==> config.mk <==
export PLATFORM = asap7
export DESIGN_NAME = phys_reg_release_queue_flat
export DESIGN_NICKNAME = d
export VERILOG_FILES = /design/src/rtl/phys_reg_release_queue_pkg.sv /design/src/rtl/phys_reg_release_queue_if.sv /design/src/rtl/phys_reg_release_queue_lead_done_counter.sv /design/src/rtl/phys_reg_release_queue.sv /design/src/flat_wrapper.sv
export SDC_FILE = /design/constraint.sdc
export NUM_CORES = 2
export LEC_CHECK = 0
export ABC_AREA = 1
export BUFFER_PORTS_ARGS = -buffer_cell BUFx2_ASAP7_75t_R
export CORE_UTILIZATION = 40
export CORNER = WC
export CTS_CLUSTER_SIZE = 12
export DETAILED_ROUTE_END_ITERATION = 12
export HOLD_SLACK_MARGIN = 6.0
export PLACE_DENSITY = 0.64
export SLEW_MARGIN = 30
export SYNTH_ARGS = -nofsm -noshare
export SYNTH_HDL_FRONTEND = slang
export SYNTH_HIERARCHICAL = 1
export SYNTH_MINIMUM_KEEP_SIZE = 0
export SYNTH_SLANG_ARGS = --single-unit
==> constraint.sdc <==
# times in ps, capacitances in fF
create_clock -name clk -period 2280 [get_ports clk]
set_clock_uncertainty 15 [all_clocks]
set_input_delay 228 -clock clk [delete_from_list [all_inputs] [get_ports clk]]
set_output_delay 228 -clock clk [all_outputs]
set_load 5 [all_outputs]
==> src/rtl/phys_reg_release_queue_pkg.sv <==
// Shared superscalar types for the physical-register release queue.
// Consumed by phys_reg_release_queue (optional flush FSM under RELEASE_QUEUE_FLUSH_EN).
package phys_reg_release_queue_pkg;
   localparam int PRQ_DEPTH       = 32;
   localparam int PRQ_TAG_W       = 5;
   localparam int PHYS_ADDR_WIDTH = 6;

   typedef struct packed {
      logic                       valid;
      logic                       done;
      logic                       has_rd;
      logic [PHYS_ADDR_WIDTH-1:0] new_phys;
      logic [PHYS_ADDR_WIDTH-1:0] old_phys;
   } prq_entry_t;

   typedef enum logic {RUN, FLUSH} prq_state_e;
endpackage

==> src/rtl/phys_reg_release_queue_if.sv <==
// Rename-side alloc, writeback completion and RAT commit/free bundle of the release queue.
interface phys_reg_release_queue_if
   import phys_reg_release_queue_pkg::*;
#(parameter int TAG_W = PRQ_TAG_W);
   logic [2:0]                 alloc_valid;
   logic [2:0]                 alloc_has_rd;
   logic [PHYS_ADDR_WIDTH-1:0] alloc_new_phys_0, alloc_new_phys_1, alloc_new_phys_2;
   logic [PHYS_ADDR_WIDTH-1:0] alloc_old_phys_0, alloc_old_phys_1, alloc_old_phys_2;
   logic                       alloc_ready;
   logic [TAG_W-1:0]           alloc_tag_0, alloc_tag_1, alloc_tag_2;
   logic [2:0]                 cmpl_valid;
   logic [TAG_W-1:0]           cmpl_tag_0, cmpl_tag_1, cmpl_tag_2;
   logic [2:0]                 commit_valid;
   logic [PHYS_ADDR_WIDTH-1:0] free_phys_reg_0, free_phys_reg_1, free_phys_reg_2;
   logic [1:0]                 retire_count;
   logic                       queue_empty;
   logic [TAG_W:0]             queue_count;

   modport master (
      output alloc_valid, alloc_has_rd, alloc_new_phys_0, alloc_new_phys_1, alloc_new_phys_2,
             alloc_old_phys_0, alloc_old_phys_1, alloc_old_phys_2,
             cmpl_valid, cmpl_tag_0, cmpl_tag_1, cmpl_tag_2,
      input  alloc_ready, alloc_tag_0, alloc_tag_1, alloc_tag_2, commit_valid,
             free_phys_reg_0, free_phys_reg_1, free_phys_reg_2, retire_count,
             queue_empty, queue_count
   );

   modport slave (
      input  alloc_valid, alloc_has_rd, alloc_new_phys_0, alloc_new_phys_1, alloc_new_phys_2,
             alloc_old_phys_0, alloc_old_phys_1, alloc_old_phys_2,
             cmpl_valid, cmpl_tag_0, cmpl_tag_1, cmpl_tag_2,
      output alloc_ready, alloc_tag_0, alloc_tag_1, alloc_tag_2, commit_valid,
             free_phys_reg_0, free_phys_reg_1, free_phys_reg_2, retire_count,
             queue_empty, queue_count
   );
endinterface

==> src/rtl/phys_reg_release_queue_lead_done_counter.sv <==
// Counts leading set bits (0-3) in a 3-entry window, capped at queue occupancy.
module prq_lead_done_counter #(
   parameter int CNT_W = 6
) (
   input  logic [2:0]       done,
   input  logic [CNT_W-1:0] count,
   output logic [1:0]       k
);
   always_comb begin
      k = 2'd0;
      if (done[0] && count >= CNT_W'(1)) begin
         k = 2'd1;
         if (done[1] && count >= CNT_W'(2)) begin
            k = 2'd2;
            if (done[2] && count >= CNT_W'(3)) k = 2'd3;
         end
      end
   end
endmodule

==> src/rtl/phys_reg_release_queue.sv <==
// In-order release queue: retires up to 3 done entries/cycle and frees displaced phys regs.
// RELEASE_QUEUE_FLUSH_EN adds a flush input that unwinds youngest entries, freeing new_phys.
module phys_reg_release_queue
   import phys_reg_release_queue_pkg::*;
#(
   parameter int DEPTH = PRQ_DEPTH,
   parameter int TAG_W = $clog2(DEPTH)
) (
   input logic clk,
   input logic reset,
`ifdef RELEASE_QUEUE_FLUSH_EN
   input logic flush,
`endif
   phys_reg_release_queue_if.slave bus
);
   localparam int CW = TAG_W + 1;

   prq_entry_t                        ent [DEPTH];
   logic [CW-1:0]                     head, tail, count;
   logic [2:0][PHYS_ADDR_WIDTH-1:0]   a_new, a_old, free_q;
   logic [2:0][TAG_W-1:0]             c_tag, a_tag, h_idx, t_idx;
   logic [2:0][1:0]                   a_off;
   logic [1:0]                        n_alloc, k, rcnt_q;
   logic [2:0]                        lead_bits, commit_q;
   logic                              flushing, flush_req, alloc_ready_c;

   assign a_new = {bus.alloc_new_phys_2, bus.alloc_new_phys_1, bus.alloc_new_phys_0};
   assign a_old = {bus.alloc_old_phys_2, bus.alloc_old_phys_1, bus.alloc_old_phys_0};
   assign c_tag = {bus.cmpl_tag_2, bus.cmpl_tag_1, bus.cmpl_tag_0};

`ifdef RELEASE_QUEUE_FLUSH_EN
   prq_state_e state;
   assign flushing  = (state == FLUSH);
   assign flush_req = flush && (state == RUN);
`else
   assign flushing  = 1'b0;
   assign flush_req = 1'b0;
`endif

   // Extra MSB on head/tail keeps full and empty distinct after wrap.
   assign count         = tail - head;
   assign alloc_ready_c = !flushing && (((CW+1)'(DEPTH) - {1'b0, count}) >= (CW+1)'(3));

   always_comb begin
      a_off[0] = 2'd0;
      a_off[1] = {1'b0, bus.alloc_valid[0]};
      a_off[2] = {1'b0, bus.alloc_valid[0]} + {1'b0, bus.alloc_valid[1]};
      n_alloc  = a_off[2] + {1'b0, bus.alloc_valid[2]};
   end

   for (genvar i = 0; i < 3; i++) begin : g_lane
      assign a_tag[i]     = tail[TAG_W-1:0] + TAG_W'(a_off[i]);
      assign h_idx[i]     = head[TAG_W-1:0] + TAG_W'(i);
      assign t_idx[i]     = tail[TAG_W-1:0] - TAG_W'(i + 1);
      // While flushing every occupied entry is poppable, so count valids from the tail.
      assign lead_bits[i] = flushing ? ent[t_idx[i]].valid : ent[h_idx[i]].done;
   end

   prq_lead_done_counter #(.CNT_W(CW)) u_lead (
      .done  (lead_bits),
      .count (count),
      .k     (k)
   );

   always_ff @(posedge clk or negedge reset) begin
      if (!reset) begin
         for (int i = 0; i < DEPTH; i++) ent[i] <= '0;
         head     <= '0;
         tail     <= '0;
         commit_q <= '0;
         free_q   <= '0;
         rcnt_q   <= '0;
`ifdef RELEASE_QUEUE_FLUSH_EN
         state    <= RUN;
`endif
      end else begin
         commit_q <= '0;
         free_q   <= '0;
         rcnt_q   <= '0;
         if (flushing) begin
            for (int j = 0; j < 3; j++) begin
               if (2'(j) < k) begin
                  commit_q[j]    <= ent[t_idx[j]].has_rd;
                  free_q[j]      <= ent[t_idx[j]].new_phys;
                  ent[t_idx[j]]  <= '0;
               end
            end
            tail   <= tail - CW'(k);
            rcnt_q <= k;
`ifdef RELEASE_QUEUE_FLUSH_EN
            if (count == CW'(k)) state <= RUN;
`endif
         end else if (flush_req) begin
`ifdef RELEASE_QUEUE_FLUSH_EN
            state <= FLUSH;
`endif
         end else begin
            for (int j = 0; j < 3; j++)
               if (bus.cmpl_valid[j] && ent[c_tag[j]].valid) ent[c_tag[j]].done <= 1'b1;
            // k comes from pre-edge done bits, so a same-edge completion at head waits a cycle.
            for (int j = 0; j < 3; j++) begin
               if (2'(j) < k) begin
                  commit_q[j]   <= ent[h_idx[j]].has_rd;
                  free_q[j]     <= ent[h_idx[j]].has_rd ? ent[h_idx[j]].old_phys : '0;
                  ent[h_idx[j]] <= '0;
               end
            end
            head   <= head + CW'(k);
            rcnt_q <= k;
            if (alloc_ready_c) begin
               for (int i = 0; i < 3; i++)
                  if (bus.alloc_valid[i])
                     ent[a_tag[i]] <= '{valid: 1'b1, done: 1'b0, has_rd: bus.alloc_has_rd[i],
                                        new_phys: a_new[i], old_phys: a_old[i]};
               tail <= tail + CW'(n_alloc);
            end
         end
      end
   end

   assign bus.alloc_ready     = alloc_ready_c;
   assign bus.alloc_tag_0     = a_tag[0];
   assign bus.alloc_tag_1     = a_tag[1];
   assign bus.alloc_tag_2     = a_tag[2];
   assign bus.commit_valid    = commit_q;
   assign bus.free_phys_reg_0 = free_q[0];
   assign bus.free_phys_reg_1 = free_q[1];
   assign bus.free_phys_reg_2 = free_q[2];
   assign bus.retire_count    = rcnt_q;
   assign bus.queue_empty     = (count == '0);
   assign bus.queue_count     = count;
endmodule

==> src/flat_wrapper.sv <==
// flat-port wrapper written by rule: the top's interface ports become plain ports
module phys_reg_release_queue_flat import phys_reg_release_queue_pkg::*;
#(
   parameter int DEPTH = PRQ_DEPTH,
   parameter int TAG_W = $clog2(DEPTH)
)
  (clk, reset, bus_alloc_valid, bus_alloc_has_rd, bus_alloc_new_phys_0, bus_alloc_new_phys_1, bus_alloc_new_phys_2, bus_alloc_old_phys_0, bus_alloc_old_phys_1, bus_alloc_old_phys_2, bus_cmpl_valid, bus_cmpl_tag_0, bus_cmpl_tag_1, bus_cmpl_tag_2, bus_alloc_ready, bus_alloc_tag_0, bus_alloc_tag_1, bus_alloc_tag_2, bus_commit_valid, bus_free_phys_reg_0, bus_free_phys_reg_1, bus_free_phys_reg_2, bus_retire_count, bus_queue_empty, bus_queue_count);
  phys_reg_release_queue_if #(.TAG_W(TAG_W)) bus_i ();
  input logic clk;
  input logic reset;
  input wire logic [$bits(bus_i.alloc_valid)-1:0] bus_alloc_valid;
  input wire logic [$bits(bus_i.alloc_has_rd)-1:0] bus_alloc_has_rd;
  input wire logic [$bits(bus_i.alloc_new_phys_0)-1:0] bus_alloc_new_phys_0;
  input wire logic [$bits(bus_i.alloc_new_phys_1)-1:0] bus_alloc_new_phys_1;
  input wire logic [$bits(bus_i.alloc_new_phys_2)-1:0] bus_alloc_new_phys_2;
  input wire logic [$bits(bus_i.alloc_old_phys_0)-1:0] bus_alloc_old_phys_0;
  input wire logic [$bits(bus_i.alloc_old_phys_1)-1:0] bus_alloc_old_phys_1;
  input wire logic [$bits(bus_i.alloc_old_phys_2)-1:0] bus_alloc_old_phys_2;
  input wire logic [$bits(bus_i.cmpl_valid)-1:0] bus_cmpl_valid;
  input wire logic [$bits(bus_i.cmpl_tag_0)-1:0] bus_cmpl_tag_0;
  input wire logic [$bits(bus_i.cmpl_tag_1)-1:0] bus_cmpl_tag_1;
  input wire logic [$bits(bus_i.cmpl_tag_2)-1:0] bus_cmpl_tag_2;
  output wire logic [$bits(bus_i.alloc_ready)-1:0] bus_alloc_ready;
  output wire logic [$bits(bus_i.alloc_tag_0)-1:0] bus_alloc_tag_0;
  output wire logic [$bits(bus_i.alloc_tag_1)-1:0] bus_alloc_tag_1;
  output wire logic [$bits(bus_i.alloc_tag_2)-1:0] bus_alloc_tag_2;
  output wire logic [$bits(bus_i.commit_valid)-1:0] bus_commit_valid;
  output wire logic [$bits(bus_i.free_phys_reg_0)-1:0] bus_free_phys_reg_0;
  output wire logic [$bits(bus_i.free_phys_reg_1)-1:0] bus_free_phys_reg_1;
  output wire logic [$bits(bus_i.free_phys_reg_2)-1:0] bus_free_phys_reg_2;
  output wire logic [$bits(bus_i.retire_count)-1:0] bus_retire_count;
  output wire logic [$bits(bus_i.queue_empty)-1:0] bus_queue_empty;
  output wire logic [$bits(bus_i.queue_count)-1:0] bus_queue_count;
  assign bus_i.alloc_valid = bus_alloc_valid;
  assign bus_i.alloc_has_rd = bus_alloc_has_rd;
  assign bus_i.alloc_new_phys_0 = bus_alloc_new_phys_0;
  assign bus_i.alloc_new_phys_1 = bus_alloc_new_phys_1;
  assign bus_i.alloc_new_phys_2 = bus_alloc_new_phys_2;
  assign bus_i.alloc_old_phys_0 = bus_alloc_old_phys_0;
  assign bus_i.alloc_old_phys_1 = bus_alloc_old_phys_1;
  assign bus_i.alloc_old_phys_2 = bus_alloc_old_phys_2;
  assign bus_i.cmpl_valid = bus_cmpl_valid;
  assign bus_i.cmpl_tag_0 = bus_cmpl_tag_0;
  assign bus_i.cmpl_tag_1 = bus_cmpl_tag_1;
  assign bus_i.cmpl_tag_2 = bus_cmpl_tag_2;
  assign bus_alloc_ready = bus_i.alloc_ready;
  assign bus_alloc_tag_0 = bus_i.alloc_tag_0;
  assign bus_alloc_tag_1 = bus_i.alloc_tag_1;
  assign bus_alloc_tag_2 = bus_i.alloc_tag_2;
  assign bus_commit_valid = bus_i.commit_valid;
  assign bus_free_phys_reg_0 = bus_i.free_phys_reg_0;
  assign bus_free_phys_reg_1 = bus_i.free_phys_reg_1;
  assign bus_free_phys_reg_2 = bus_i.free_phys_reg_2;
  assign bus_retire_count = bus_i.retire_count;
  assign bus_queue_empty = bus_i.queue_empty;
  assign bus_queue_count = bus_i.queue_count;
  phys_reg_release_queue #(.DEPTH(DEPTH), .TAG_W(TAG_W)) u_core (.clk(clk), .reset(reset), .bus(bus_i));
endmodule
# Yosys cells after proc, flatten, opt, wreduce, memory -nomap -nowiden
# Cells that the tools add are included.
# classes
n_addsub,10
n_lt_le_gt_ge,25
muxes,66
n_bitwise,15
n_reduce_logical,16
# op_table
op,n
$mux W480,12
$bwmux W480,6
$and A480 B480 Y480,3
$not A480 Y480,3
$demux W15 S5,9
$bmux W15 S5,6
$mux W15,12
$mux W14,9
$ge A6 B6 Y1 const B,9
$lt A6 B1 Y1 const B,9
$not A5 Y6,9
$mux W6,6
$logic_and A1 B1 Y1,15
$add A6 B2 Y6,2
$ge A6 B2 Y1 const B,2
$ge A7 B2 Y1 const B,1
$sub A6 B6 Y7 const A,1
$ge A6 B1 Y1 const B,1
$logic_not A6 Y1,1
$sub A6 B6 Y6,1
$add A5 B1 Y5,1
$add A5 B1 Y5 const B,1
$add A5 B2 Y5,1
$add A5 B2 Y5 const B,1
6 further kinds,11
# totals
register_bits,515
input_bits,62
out_inout_bits,46
elab_cells,299

# Longest topological paths before layout
# depth
ltp_word,26
ltp_mapped,21
depth_no_buf,20

# Cells and area by module
# Netlist, hierarchy kept.
# modules_own_cells
module,instances,cells_each,area_each_um2,seq_area_each_um2
phys_reg_release_queue,1,4077,485.412,122.443
prq_lead_done_counter,1,11,1.545,0.000

# Worst setup path after synthesis
# OpenSTA, ideal clock, no wires.
# synth_timing
path_kind,reg2out
start,register u_core.head[1]
end,output port bus_alloc_ready
arrival_ps,818.0
required_ps,2037.0
path_slack_ps,1219.0
path_stages_with_launch,12
path_buffers,5
cell_sequence,DFFASRHQNx1 -> INVx1 -> BUFx3 -> BUFx2 -> FAx1 -> AO21x1 -> INVx1 -> AOI21x1 -> OAI21x1 -> BUFx3 -> BUFx3 -> BUFx3
# synth_between
elab_chain_len,3
# synth_rtl
element,line_no,source
start: declaration,phys_reg_release_queue.sv:19,"logic [CW-1:0] head, tail, count;"
start signal: assignment,phys_reg_release_queue.sv:108,head <= head + CW'(k);
$sub A6 B6 Y6,phys_reg_release_queue.sv:41,assign count = tail - head;
net bus_queue_count[1],flat_wrapper.sv:33,output wire logic [$bits(bus_i.queue_count)-1:0] bus_queue_count;
$sub A6 B6 Y7,phys_reg_release_queue.sv:42,"assign alloc_ready_c = !flushing && (((CW+1)'(DEPTH) - {1'b0, count}) >= (CW+1)'(3));"
$ge A7 B2 Y1,phys_reg_release_queue.sv:42,
end: declaration,flat_wrapper.sv:23,output wire logic [$bits(bus_i.alloc_ready)-1:0] bus_alloc_ready;
# The timed path passes the listed nets, and every way through them passes these cells.

# Worst setup path after layout
# layout_timing
start,register u_core.head[0]
end,register u_core/ent[43] (netlist bit)
# layout_between
word_cells_on_any_way,62
classes_between,add/sub (4); order compare (13); mux (30); bitwise (9); reduce/logical (6)
# layout_rtl
element,line_no,source
$add A5 B1 Y5 *,phys_reg_release_queue.sv:53,assign h_idx[i] = head[TAG_W-1:0] + TAG_W'(i);
$not A5 Y6 (implied by the code) *,phys_reg_release_queue.sv:56,assign lead_bits[i] = flushing ? ent[t_idx[i]].valid : ent[h_idx[i]].done;
$bmux W15 S5 *,phys_reg_release_queue.sv:56,
$mux W14 (implied by the code) * (2 in series),phys_reg_release_queue.sv:56,
net u_core.lead_bits[1],phys_reg_release_queue.sv:24,"logic [2:0] lead_bits, commit_q;"
$logic_and A1 B1 Y1 *,phys_reg_release_queue_lead_done_counter.sv:13,if (done[1] && count >= CNT_W'(2)) begin
$mux W2 *,phys_reg_release_queue_lead_done_counter.sv:13,
$mux W2 *,phys_reg_release_queue_lead_done_counter.sv:11,if (done[0] && count >= CNT_W'(1)) begin
net u_core.k[1],phys_reg_release_queue.sv:23,"logic [1:0] n_alloc, k, rcnt_q;"
[7 not listed],--,
$mux W480,phys_reg_release_queue.sv:112,if (bus.alloc_valid[i])
$mux W480,phys_reg_release_queue.sv:110,if (alloc_ready_c) begin
$bwmux W480,phys_reg_release_queue.sv:113,"ent[a_tag[i]] <= '{valid: 1'b1, done: 1'b0, has_rd: bus.alloc_has_rd[i],"
$mux W480,phys_reg_release_queue.sv:112,
$mux W480,phys_reg_release_queue.sv:110,
$bwmux W480,phys_reg_release_queue.sv:113,
$mux W480,phys_reg_release_queue.sv:112,
$mux W480 *,phys_reg_release_queue.sv:110,
end signal: indexed assignment,phys_reg_release_queue.sv:113,
end: declaration,phys_reg_release_queue.sv:18,prq_entry_t ent [DEPTH];
# Mark *: on every way through the listed nets, which the timed path passes. The rest lies on a longest branch. The select of a mux whose other input is x is not followed.
# A chain may end at the register's enable or synchronous reset.

==> flow_summary.ini <==
[power_and_ir_drop]
power.switching_w = 0.000700
p_clk_share_pct = 9.7
p_per_area_nw_per_um2 = 2440
switching_share_pct = 55.3
ir_worst_vdd_v = 0.00151
internal-power_w = 0.000561
leakagePower_nw = 5660
pwr-share-seq_pct = 21.8
comb_power_share_pct = 68.5

[route]
wl_per_cell_um = 3.48
first_iter_violations = 795
num_vias = 40727
via_per_inst = 8.67
drc = 0
finalWirelength_um = 16300
postRouteAntennaNets = 0
dr.pass1.iters = 5

[clocking]
clk_pin_slew_ps = 20
post-cts-setup-buffers = 0
cts.sinks = 323
ctsRootBufferMaster = BUFx8
cts_tree = done
numCtsBuffers = 30
clock_path_buffers = 3
clock_latency_ps = 151
cts_resized = 0
htreeDepth = 1
hold_buffers = 0

[logic_synthesis]
yosysTopAreaCell = DFFASRHQNx1
yosysWarnings = 34
ys_types = 44
ys_seq_area_share_pct = 25.1
synth_top_area_share_pct = 25.1
ys_top_cells_by_area = DFFASRHQNx1 25%, OAI21x1 13%, NAND2x1 9.4%
synthFlopType = DFFASRHQNx1
syn_area_sq_um = 487
synth_area_per_cell_sq_um = 0.119
ys_ff_latch = 323
ys_async_sr_fraction_pct = 100
synth_cells = 4088

[global_route]
grt_overflow = 0
grt.total_usage_pct = 14.0
use_m2_pct = 33.4
grt_pass1_wl_um = 22700
busiest_layer = M2
grt_max_degree = 95
use_m4_pct = 4.98
grt_pass1_vias = 33360
grtUsagem3_pct = 27.3

[run]
max-cap-violations = 0

[floorplanning]
fp.coreArea_sq_um = 1200
dieArea_sq_um = 1360
num_rows = 128
start_util_pct = 40.5
pin_count = 108
die_w_um = 36.9
fp.dieH_um = 36.9

[setup_path]
arrival_ps = 1493
slowest_delay_ps = 144
cp_num_buf_inv = 6
worstRegToRegCells = 15
crit_slowest_cell = DFFASRHQNx1
crit_path_cell_trace = BUFx2 -> BUFx5 -> NAND2x1 -> INVx1 -> AOI221x1 -> OAI22x1 -> OR4x1 -> AND3x4 -> INVx1 -> NOR2x1 -> INVx1 -> OAI21x1 -> INVx1 -> NAND2x1 -> NOR2x1
rr_startpoint = u_core/head[0]$_DFF_PN0_
critPathTopFamily = buffers and inverters
critical_path_required_ps = 2394
cp-start-kind = flip-flop
crit_path_start = u_core/head[0]$_DFF_PN0_
cp_common_cell = INVx1
critPathCaptureType = flip-flop
reg2reg_slack_ps = 901
critPathKind = reg2reg
path_max_fanout = 57
path_depth = 15

[timing]
drv_slew = 0
maxSlewHeadroom_pct = 26.6
rsz0062_at_grt = false
setup_slack_ps = 901
hold_viol = 0
fin_crit_sh_pct = 60.5
fmax_mhz = 725
finalSetupViolations = 0
worstMarginPinSlew_ps = 235
fin_setup_tns_ps = 0
layout_min_cycle_time_ps = 1379

[placed_design]
port_buffers = 89
gp_congestion = 0.673
dp_worst_setup_slack_ps = 960
hpwlAfterDp_um = 12400

[hold_path]
worstHoldStart = u_core/ent[468]$_DFF_PN0_
hold_depth = 1
hold_path.class = reg2reg

[finish]
area_growth_pct = 6.72
layout-drive-gt1-share_pct = 14.5
fin_nets = 4441
n_antenna_cell = 0

[outcome]
status = finished, final reports clean
-- power groups by stage --
stage	clock, W	sequential [W]	combinational, W
after floorplan	0	0.000258	0.000704
after global placement	0	0.000276	0.000823
after detailed placement	0	0.000276	0.000835
after CTS	0.000123	0.000274	0.000837
after global routing	0.000127	0.000278	0.000891
final	0.000123	0.000276	0.000868
-- synthesized netlist by cell type (all sizes together) (61+ instances only) --
cell and n:
OAI22 117, AOI21 232, NOR2 512, NAND2 554, INV 422, OR3 61, AND2 221, BUF 279
DFFASRHQN 323, AO21 322, OAI21 532, AND3 97
-- layout by cell type, fill, tap and decap left out, drive strengths merged, types with 97 or more instances in the layout --
cell,netlist,layout
AOI21,232,232
AO21,322,322
OAI22,117,117
INV,422,422
TIEHI,1,323
BUF,279,243
NOR2,512,512
NAND2,554,554
DFFASRHQN,323,323
OAI21,532,532
AND3,97,97
AND2,221,221
-- cell type report --
class | count | area [sq um]
Tie cell | 323 | 14.1
Timing Repair Buffer | 211 | 20.9
Tap cell | 321 | 9.36
Clock buffer | 32 | 9.58
Multi-Input combinational cell | 3063 | 324
Inverter | 422 | 19.1
Fill cell | 6465 | 684
Sequential cell | 323 | 122
-- metrics by stage --
| stage | utilization [%] | total power (W) | cells | area [sq um] | hold slack [ps] |
|---|---|---|---|---|---|
| floorplan | - | 0.000962 | 4410 | 501 | 64.1 |
| global placement | 41.8 | 0.00110 | 4631 | 503 | 66.9 |
| detailed placement | 41.9 | 0.00111 | 4643 | 505 | 67.4 |
| CTS | 42.7 | 0.00123 | 4675 | 514 | 67.4 |
| global route | 43.2 | 0.00130 | 4695 | 520 | 61.5 |
| finish | 43.2 | 0.00127 | 4695 | 520 | 66.6 |
-- worst reg2reg max path, stage delays in order, from the launching register on --
cell	delay, ps
DFFASRHQNx1	144
BUFx2	132
BUFx5	136
NAND2x1	112
INVx1	135
AOI221x1	69
OAI22x1	36
OR4x1	50
AND3x4	66
INVx1	39
NOR2x1	63
INVx1	61
OAI21x1	105
INVx1	78
NAND2x1	79
NOR2x1	37
-- cell families (layout without fill, tap and decap cells) --
family                     after synthesis  after routing  synth area share, %
buffers and inverters                  701            665                 8.28
xor gates and xnor gates                26             26                0.856
AOI/OAI and AO/OA                     1461           1461                 35.2
and+or+nand+nor                       1571           1571                 30.3
DFF                                    323            323                 25.1
other                                    1            323              0.00898
adders and majority gates                5              5                0.210
-- worst paths after layout --
| kind | endpoint |
|---|---|
| worst max-delay path | u_core/ent[43]$_DFF_PN0_ |
| worst min-delay path | u_core/ent[468]$_DFF_PN0_ |
| worst max register to register | u_core/ent[43]$_DFF_PN0_ |
| worst min register to register | u_core/ent[468]$_DFF_PN0_ |
| max in group asynchronous | u_core/bus.free_phys_reg_0[3]$_DFF_PN0_ |
| min in group asynchronous | u_core/ent[466]$_DFF_PN0_ |
-- flip-flops by register name, indices dropped and copies added, names as in the netlist --
signal and cells:
u_core/ent 288, u_core/bus.free_phys_reg_0 6, u_core/bus.free_phys_reg_1 6, u_core/bus.free_phys_reg_2 6
u_core/head 6, u_core/tail 6, u_core/bus.commit_valid 3, u_core/bus.retire_count 2
-- layer usage --
metal  share of wire, %  wire [um]
M6                 0.30         49
M7                 0.15         24
M4                   16       2640
M2                   34       5560
M5                  2.8        462
M3                   46       7590
(Power assumes the default switching activity.)
